<file path="config.mk">
export PLATFORM = asap7
export DESIGN_NAME = hex_word_plotter
export DESIGN_NICKNAME = d
export VERILOG_FILES = /design/src/rtl/vga_hex_pkg.sv /design/src/rtl/hex_word_plotter_glyph_row_serialiser.sv /design/src/rtl/hex_word_plotter.sv
export SDC_FILE = /design/constraint.sdc
export NUM_CORES = 1
export LEC_CHECK = 0
export ABC_CLOCK_PERIOD_IN_PS = 300
export BUFFER_PORTS_ARGS = -buffer_cell BUFx2_ASAP7_75t_R
export CORE_MARGIN = 1.5
export CORE_UTILIZATION = 30
export CORNER = TC
export CTS_CLUSTER_DIAMETER = 25
export DETAILED_ROUTE_END_ITERATION = 10
export SYNTH_ARGS = -nofsm -noshare
export SYNTH_HDL_FRONTEND = slang
export SYNTH_SLANG_ARGS = --single-unit
export TNS_END_PERCENT = 50
</file>
<file path="constraint.sdc">
# times in ps, capacitances in fF
create_clock -name CLOCK_50 -period 300 [get_ports CLOCK_50]
set_input_delay 45 -clock CLOCK_50 [delete_from_list [all_inputs] [get_ports CLOCK_50]]
set_output_delay 45 -clock CLOCK_50 [all_outputs]
set_load 2 [all_outputs]
</file>
<file path="src/rtl/vga_hex_pkg.sv">
// Shared types and helpers for the hex word plotter: FSM state encoding,
// glyph geometry and the glyph ROM address packing.
package vga_hex_pkg;

  typedef enum logic [2:0] {
    IDLE,
    LOAD,
    FETCH,
    PLOT,
    DONE
  } state_e;

  localparam int GLYPH_W = 8;
  localparam int GLYPH_H = 8;

  function automatic logic [6:0] rom_addr(input logic [3:0] digit, input logic [2:0] row);
    return {digit, row};
  endfunction

endpackage

</file>
<file path="src/rtl/hex_word_plotter_glyph_row_serialiser.sv">
// Loads one 8-bit glyph row and walks it out column 0..7, one bit per cycle.
// Exposes next-cycle bit/column so the parent can register its pixel outputs.
module glyph_row_serialiser
  import vga_hex_pkg::*;
(
  input  logic               clk,
  input  logic               rst_n,
  input  logic               load,
  input  logic [GLYPH_W-1:0] row_in,
  output logic               nxt_valid,
  output logic               nxt_bit,
  output logic [2:0]         nxt_col,
  output logic               done
);

  logic [GLYPH_W-1:0] shreg_q, shreg_d;
  logic [2:0]         col_q, col_d;
  logic               valid_q, valid_d;

  // NOTE: every always_comb output gets its default first, so no path can infer a latch.
  always_comb begin
    shreg_d = shreg_q;
    col_d   = col_q;
    valid_d = valid_q;
    if (load) begin
      shreg_d = row_in;
      col_d   = '0;
      valid_d = 1'b1;
    end else if (valid_q) begin
      shreg_d = shreg_q >> 1;
      col_d   = col_q + 3'd1;
      valid_d = (col_q != 3'(GLYPH_W - 1));
    end
  end

  assign nxt_valid = valid_d;
  assign nxt_bit   = shreg_d[0];
  assign nxt_col   = col_d;
  assign done      = valid_q && (col_q == 3'(GLYPH_W - 1));

  // NOTE: state flops use non-blocking assignments; reset is synchronous, so it is tested inside the clocked block.
  always_ff @(posedge clk) begin
    if (!rst_n) begin
      shreg_q <= '0;
      col_q   <= '0;
      valid_q <= 1'b0;
    end else begin
      shreg_q <= shreg_d;
      col_q   <= col_d;
      valid_q <= valid_d;
    end
  end

endmodule

</file>
<file path="src/rtl/hex_word_plotter.sv">
// Draws a DATA_W-bit word as DATA_W/4 8x8 hex glyphs through the VGA pixel port,
// MS digit leftmost, using an external glyph ROM and an enable/acknowledge handshake.
module hex_word_plotter
  import vga_hex_pkg::*;
#(
  parameter int DATA_W      = 32,
  parameter int X_W         = 8,
  parameter int Y_W         = 7,
  parameter int COLOUR_W    = 3,
  parameter int ROM_LATENCY = 2,
  parameter int LZ_BLANK    = 0
) (
  input  logic                CLOCK_50,
  input  logic                resetIn,
  input  logic                enable,
  output logic                acknowledge,
  input  logic [DATA_W-1:0]   data,
  input  logic [X_W-1:0]      x_origin,
  input  logic [Y_W-1:0]      y_origin,
  input  logic [COLOUR_W-1:0] fg_colour,
  input  logic [COLOUR_W-1:0] bg_colour,
  input  logic                transparent,
  output logic [6:0]          rom_address,
  input  logic [7:0]          rom_data,
  output logic [X_W-1:0]      xOut,
  output logic [Y_W-1:0]      yOut,
  output logic [COLOUR_W-1:0] colorOut,
  output logic                writeEnable
);

  localparam int         NUM_DIGITS = DATA_W / 4;
  localparam logic [3:0] LAST_DIGIT = 4'(NUM_DIGITS - 1);
  localparam logic [1:0] LAST_WAIT  = 2'(ROM_LATENCY - 1);

  state_e                state_q, state_d;
  logic [DATA_W-1:0]     word_q, word_d;
  logic [3:0]            digit_q, digit_d;
  logic [2:0]            row_q, row_d;
  logic [1:0]            wait_q, wait_d;
  logic [X_W-1:0]        x_base_q, x_base_d;
  logic [Y_W-1:0]        y_org_q, y_org_d;
  logic [COLOUR_W-1:0]   fg_q, fg_d, bg_q, bg_d;
  logic                  transp_q, transp_d;
  logic                  blank_q, blank_d;
  logic                  ser_load;

  logic                  we_q, we_d;
  logic [X_W-1:0]        x_q, x_d;
  logic [Y_W-1:0]        y_q, y_d;
  logic [COLOUR_W-1:0]   colour_q, colour_d;

  logic                  nxt_valid, nxt_bit, ser_done, pix_bit;
  logic [2:0]            nxt_col;

  glyph_row_serialiser u_ser (
    .clk      (CLOCK_50),
    .rst_n    (resetIn),
    .load     (ser_load),
    .row_in   (rom_data),
    .nxt_valid(nxt_valid),
    .nxt_bit  (nxt_bit),
    .nxt_col  (nxt_col),
    .done     (ser_done)
  );

  always_comb begin
    state_d  = state_q;
    word_d   = word_q;
    digit_d  = digit_q;
    row_d    = row_q;
    wait_d   = wait_q;
    x_base_d = x_base_q;
    y_org_d  = y_org_q;
    fg_d     = fg_q;
    bg_d     = bg_q;
    transp_d = transp_q;
    blank_d  = blank_q;
    ser_load = 1'b0;
    case (state_q)
      IDLE: if (enable) state_d = LOAD;
      LOAD: begin
        word_d   = data;
        x_base_d = x_origin;
        y_org_d  = y_origin;
        fg_d     = fg_colour;
        bg_d     = bg_colour;
        transp_d = transparent;
        digit_d  = '0;
        row_d    = '0;
        wait_d   = '0;
        blank_d  = (LZ_BLANK != 0) && (NUM_DIGITS > 1) && (data[DATA_W-1 -: 4] == 4'd0);
        state_d  = FETCH;
      end
      FETCH: begin
        if (wait_q == LAST_WAIT) begin
          ser_load = 1'b1;
          state_d  = PLOT;
        end else begin
          wait_d = wait_q + 2'd1;
        end
      end
      PLOT: begin
        if (ser_done) begin
          wait_d = '0;
          if (row_q != 3'(GLYPH_H - 1)) begin
            row_d   = row_q + 3'd1;
            state_d = FETCH;
          end else if (digit_q != LAST_DIGIT) begin
            digit_d  = digit_q + 4'd1;
            row_d    = '0;
            word_d   = word_q << 4;
            x_base_d = x_base_q + X_W'(GLYPH_W);
            // Blanking persists only while every digit so far has been zero.
            blank_d  = blank_q && (word_d[DATA_W-1 -: 4] == 4'd0) && (digit_d != LAST_DIGIT);
            state_d  = FETCH;
          end else begin
            state_d = DONE;
          end
        end
      end
      DONE:    if (!enable) state_d = IDLE;
      default: state_d = IDLE;
    endcase
  end

  // Pixel outputs are registered from the serialiser's next-cycle view,
  // so writeEnable lines up exactly with the PLOT cycles.
  always_comb begin
    pix_bit  = nxt_bit & ~blank_q;
    we_d     = nxt_valid & (pix_bit | ~transp_q);
    x_d      = x_q;
    y_d      = y_q;
    colour_d = colour_q;
    if (nxt_valid) begin
      x_d      = x_base_q + X_W'(nxt_col);
      y_d      = y_org_q + Y_W'(row_q);
      colour_d = pix_bit ? fg_q : bg_q;
    end
  end

  always_ff @(posedge CLOCK_50) begin
    if (!resetIn) begin
      state_q  <= IDLE;
      word_q   <= '0;
      digit_q  <= '0;
      row_q    <= '0;
      wait_q   <= '0;
      x_base_q <= '0;
      y_org_q  <= '0;
      fg_q     <= '0;
      bg_q     <= '0;
      transp_q <= 1'b0;
      blank_q  <= 1'b0;
      we_q     <= 1'b0;
      x_q      <= '0;
      y_q      <= '0;
      colour_q <= '0;
    end else begin
      state_q  <= state_d;
      word_q   <= word_d;
      digit_q  <= digit_d;
      row_q    <= row_d;
      wait_q   <= wait_d;
      x_base_q <= x_base_d;
      y_org_q  <= y_org_d;
      fg_q     <= fg_d;
      bg_q     <= bg_d;
      transp_q <= transp_d;
      blank_q  <= blank_d;
      we_q     <= we_d;
      x_q      <= x_d;
      y_q      <= y_d;
      colour_q <= colour_d;
    end
  end

  assign rom_address = rom_addr(word_q[DATA_W-1 -: 4], row_q);
  assign acknowledge = (state_q == DONE);
  assign writeEnable = we_q;
  assign xOut        = x_q;
  assign yOut        = y_q;
  assign colorOut    = colour_q;

endmodule

</file>
==> results of run 1 <==
[power breakdown]
group          internal [mW]  switching, mW  total, mW
combinational          0.230          0.238      0.468
clock                  0.117          0.137      0.254
sequential             0.536         0.0590      0.595
total                  0.883          0.434       1.32
[cell families (layout without fill, tap and decap cells)]
family,after synthesis,after routing,share of synthesized area (%)
AND/OR/NAND/NOR,177,177,23.5
AO/OA/AOI/OAI,146,146,24.0
buffers and inverters,111,225,9.14
flip-flops,98,98,39.7
XOR/XNOR,12,12,2.70
adder cells (fa/ha/maj),4,4,0.932
[cell usage after synthesis (all sizes together)]
master,count,share of area (%)
AND2,32,3.9
AND3,27,3.5
AND4,16,2.3
AND5,5,1.3
AO21,20,2.4
AO221,1,0.20
AO32,11,1.8
AOI21,3,0.49
AOI221,14,4.0
BUF,44,5.0
DFFHQN,98,40
FA,2,0.57
INV,67,4.1
MAJ,2,0.36
NAND2,44,5.4
NOR2,15,1.9
NOR3,2,0.63
OA21,30,4.3
OA211,48,7.8
OAI21,19,3.1
OR2,11,1.3
OR3,13,1.6
OR4,11,1.6
OR5,1,0.16
XNOR2,7,1.6
XOR2,5,1.1
[flip-flops by register name (all words and copies together), names as in the netlist, 4 cells and up]
name and flops:
digit_q 4, u_ser.shreg_q 8, word_q 32, xOut 8, x_base_q 8, yOut 7
y_org_q 7
[final timing paths]
| kind | from | to | slack, ps | cells past startpoint |
|---|---|---|---|---|
| worst min register to register | word_q[10] | word_q[14] | 56 | 1 |
| worst min-delay path | x_origin[4] | x_base_q[4] | 3 | 3 |
| worst max-delay path | y_org_q[0] | yOut[6] | 2 | 10 |
| worst max register to register | y_org_q[0] | yOut[6] | 2 | 10 |
[critical path: stages, from the launching register on]
cell and delay [ps]:
DFFHQNx1 60, NOR2x1 18, FAx1 19, INVx1 17, FAx1 23, OR3x1 36
OR2x2 27, XOR2x2 33, AND2x2 19, AO21x1 14, AND2x2 19
[routing by layer]
layer | up-vias | share of wire [%] | track usage, %
M7 | - | 0 | 0
M6 | 0 | 0 | 0
M5 | 0 | 3.7 | 1.65
M4 | 57 | 9.2 | 2.35
M3 | 264 | 45 | 10.1
M2 | 2762 | 42 | 13.0
M1 | 2109 | - | -
[per-stage QoR]
stage / TNS [ps] / hold WS (ps) / instances / utilization, %
6_report: 0 / 2.95 / 774 / 36.5
5_1_grt: -14.5 / 0.318 / 774 / 36.5
4_1_cts: -0.756 / 1.74 / 774 / 36.5
3_5_place_dp: -0.0663 / 58.5 / 745 / 35.2
3_3_place_gp: 0 / 57.3 / 745 / 35.2
2_1_floorplan: -20.8 / 54.9 / 548 / -
[repair_timing]
item,CTS,global route
hold buffers,13,0
setup buffers,0,0
pin swaps,0,1
endpoints found under the setup margin,1,2
hold endpoints to repair,13,0
resized for setup,0,0
[area by class of cell]
type                    count  area share, %
well taps                 112           3.83
flip-flops and latches     98           33.5
multi-input cells         339           43.1
clock buffers              13           2.05
inverters                  67           3.49
repair buffers            142           13.4
clock inverters             3          0.598
==> run_results.csv, run 1 <==
group,metric,value,unit
detailed_routing,wl_m4,144,um
timing,grt_setup_unrepaired,"true",
finish,final_cell_mix,"BUFx2, DFFHQNx1, INVx1",
detailed_routing,drt-initial-drc-count,120,
detailed_routing,via_per_inst,6.71,
finish,fin_nets,724,
grt,grt_overflow_total,0,
grt,grt_pass1_wl,2480,um
logic_synthesis,ys_seq_area_share,39.7,%
detailed_routing,drc,0,
detailed_routing,routed_wl,1570,um
finish,final_common_cell,"BUFx2",
timing,worst_slack,2.30,ps
detailed_routing,wl_per_cell,2.03,um
floorplanning,die_w,18.5,um
logic_synthesis,synth-seq-cells,98,
detailed_routing,detail-route-antenna-nets,0,
power,report.power.total,1.32,mW
min_path,hp-class,"in -> reg",
logic_synthesis,mappedNetlistArea,71.9,sq um
grt,grt.total_usage,5.54,%
grt,grt_pass1_vias,4844,
clock_tree,cts.sinks,98,
detailed_routing,wl_m2,666,um
logic_synthesis,netlist-cell-type-count,37,
grt,grt_max_degree,39,
timing,finalSetupViolations,0,
finish,regArea,28.6,sq um
job,maxCapViolations,0,
timing,slew_viol_final,0,
placed_design,hpwl,1220,um
timing,slew-limit-headroom,68.9,%
detailed_routing,via_count,5192,
finish,final_area,85.3,sq um
finish,area_delta_synth_final,18.6,%
detailed_routing,dr.pass1.iters,3,
logic_synthesis,yosysWarnings,1,
floorplanning,rows,56,
logic_synthesis,synth.avg_cell_area,0.131,sq um
worst_setup_path,startpoint_type,"register",
placed_design,gp_congestion,0.540,
run_status,status,"finished, final reports clean",
placed_design,dpl_cell_area,82.1,sq um
detailed_routing,m3WireLength,703,um
floorplanning,die_h,18.5,um
power,vdd_drop_max,3930,uV
timing,min_period_over_period,99.2,%
floorplanning,fp.dieArea,342,sq um
power,leakage,82.4,nW
worst_setup_path,cp_max_fo,2,
clock_tree,root_buffer,"BUFx4",
clock_tree,clk_pin_slew_worst_paths,31,ps
placed_design,dp_slack,-0.0663,ps
worst_setup_path,worstPathArrival,352,ps
timing,final-hold-violation-count,0,
worst_setup_path,worstPathRequired,355,ps
timing,period_minus_slack,298,ps
timing,skew,4.92,ps
logic_synthesis,syn_nets,615,
clock_tree,clkLatencyLatePin,66,ps
clock_tree,cts_tree,"built",
finish,diodes,0,
floorplanning,core,234,sq um
placed_design,portBuffers,91,
timing,fmax,3360,MHz
finish,multiInputGateArea,36.8,sq um
floorplanning,start_util,30.8,%
clock_tree,cts_max_level,3,
worst_setup_path,end_kind,"register",
clock_tree,cts_max_path_buffers,2,
finish,layout-drive-gt1-share,45.8,%
timing,max_slew.worst_pin.slew,99.6,ps
logic_synthesis,synthCells,548,
floorplanning,ios,92,
worst_setup_path,crit_type,"reg -> reg",
finish,n_fill_cell,1109,
clock_tree,cts_buffers,9,
power,power_density,15400,nW/um^2
(Power assumes the default switching activity.)
==> inputs of run 2 (changes only) <==
Settings changed: ABC_CLOCK_PERIOD_IN_PS 300 to 380.
Clock period 300 ps to 380 ps, I/O delays scaled along.
==> run_results.csv, run 2 (synthesis gave the netlist of run 1 again) <==
group,metric,value,unit
run_status,status,"finished, final reports clean",
power,leakage,75.5,nW
job,maxCapViolations,0,
grt,grt.total_usage,5.50,%
clock_tree,clkLatencyLatePin,68,ps
finish,area_delta_synth_final,13.5,%
worst_setup_path,end_kind,"register",
timing,finalSetupViolations,0,
clock_tree,clk_pin_slew_worst_paths,33,ps
power,vdd_drop_max,3250,uV
grt,grt_pass1_vias,4722,
detailed_routing,drc,0,
floorplanning,rows,56,
timing,final-hold-violation-count,0,
timing,whs,7.26,ps
clock_tree,cts.sinks,98,
clock_tree,cts_max_level,3,
finish,final_common_cell,"DFFHQNx1",
placed_design,hpwl,1150,um
min_path,hp-class,"in -> reg",
worst_setup_path,crit_type,"reg -> reg",
floorplanning,die_h,18.5,um
placed_design,portBuffers,91,
timing,slew-limit-headroom,56.2,%
floorplanning,die_w,18.5,um
min_path,min-delay-start,"data[11]",
detailed_routing,m3WireLength,691,um
worst_setup_path,startpoint_type,"register",
floorplanning,start_util,30.8,%
clock_tree,cts_setup_buffers,0,
finish,n_fill_cell,1123,
worst_setup_path,path_delay_family,"flip-flops",
detailed_routing,drt-initial-drc-count,106,
power,power_frac_clock,18.4,%
worst_setup_path,worstPathRequired,447,ps
placed_design,gp_congestion,0.534,
worst_setup_path,worst_r2r_endpoint,"word_q[17]",
timing,final.setup.tns,0,ps
floorplanning,fp.dieArea,342,sq um
grt,grt_max_degree,53,
power,pwr-share-comb,33.9,%
timing,max_slew.worst_pin.slew,140,ps
timing,period_minus_slack,334,ps
finish,fin_nets,684,
power,power_frac_seq,47.7,%
worst_setup_path,cp_slowest_cell,"DFFHQNx1",
clock_tree,root_buffer,"BUFx4",
worst_setup_path,cp_max_fo,52,
detailed_routing,detail-route-antenna-nets,0,
detailed_routing,dr.pass1.iters,4,
min_path,hold_depth,3,
detailed_routing,wl_per_cell,2.12,um
timing,min_period_over_period,87.9,%
timing,grt_setup_unrepaired,"false",
worst_setup_path,worstPathArrival,401,ps
detailed_routing,routed_wl,1560,um
timing,skew,5.72,ps
grt,grt_overflow_total,0,
detailed_routing,via_count,5078,
timing,fmax,2990,MHz
worst_setup_path,reg2reg_from,"state_q[2]",
finish,layout-drive-gt1-share,42.1,%
clock_tree,cts_buffers,9,
finish,final_core_util,35.0,%
clock_tree,cts_max_path_buffers,2,
power,power_density,12200,nW/um^2
worst_setup_path,r2r_slack,46,ps
floorplanning,ios,92,
timing,slew_viol_final,0,
detailed_routing,wl_m4,118,um
clock_tree,cts_resized,0,
clock_tree,cts_tree,"built",
power,intPower,0.651,mW
finish,largest_register_ffs,32,
worst_setup_path,reg2regPathDepth,5,
finish,diodes,0,
detailed_routing,via_per_inst,6.92,
worst_setup_path,critical_path_buf_inv_count,2,
power,swShare,34.8,%
finish,regMostFlops,"word_q",
detailed_routing,wl_m2,674,um
floorplanning,core,234,sq um
min_path,min_to,"word_q[11]",
worst_setup_path,cp_slowest_stage_delay,92,ps
clock_tree,cts_hold_buf,0,
finish,final_cell_mix,"DFFHQNx1, BUFx2, INVx1",
grt,grt_pass1_wl,2440,um
worst_setup_path,path_cells,"INVx1 > OR3x1 > BUFx10 > OA21x2 > OA211x2",
power,power_switching,0.347,mW
## run 2: worst max path at each step
stage | startpoint | to | slack, ps | cells past startpoint
after floorplan | row_q[1] | yOut[6] | 57 | 10
after global placement | row_q[1] | yOut[6] | 52 | 10
after detailed placement | row_q[1] | yOut[6] | 48 | 10
after CTS | row_q[1] | yOut[6] | 45 | 10
after global routing | row_q[1] | yOut[6] | 29 | 10
final | state_q[2] | word_q[17] | 46 | 5
## run 2: per-stage QoR
stage          setup slack [ps]  total power [mW]  area (sq um)  std cells
6_report                   46.1             0.998          81.6        734
3_3_place_gp               52.1             0.828          79.5        718
4_1_cts                    45.2              1.00          81.6        734
2_1_floorplan              56.7             0.786          71.9        548
3_5_place_dp               47.5             0.831          79.5        718
5_1_grt                    29.2              1.03          81.6        734
## run 2: area by class of cell
cell class                 instances  area (sq um)  area share (%)
tap                              112          3.27            4.00
inverter                          67          2.96            3.63
multi-input combinational        339          36.8            45.0
timing repair buffer             102          7.90            9.68
clock buffer                      10          1.12            1.38
clock inverter                     6          1.05            1.29
sequential                        98          28.6            35.0
## run 2: worst min-delay path: cells and delay by family
kind,cells,cell delay (ps)
AOI/OAI and AO/OA,2,22
buffers and inverters,1,16
## run 2: routing by layer
| layer | vias to the layer above | share of wire (%) | track usage, % |
|---|---|---|---|
| M2 | 2760 | 43 | 12.9 |
| M6 | 0 | 0 | 0 |
| M5 | 0 | 4.7 | 2.24 |
| M7 | - | 0 | 0 |
| M1 | 2030 | - | - |
| M3 | 230 | 44 | 9.95 |
| M4 | 58 | 7.6 | 1.99 |
## run 2: power groups by stage
stage	Combinational, mW	Clock, mW	Sequential [mW]
global route	0.357	0.196	0.481
detailed placement	0.339	0	0.491
floorplan	0.308	0	0.478
CTS	0.341	0.186	0.477
finish	0.338	0.184	0.476
global placement	0.337	0	0.491
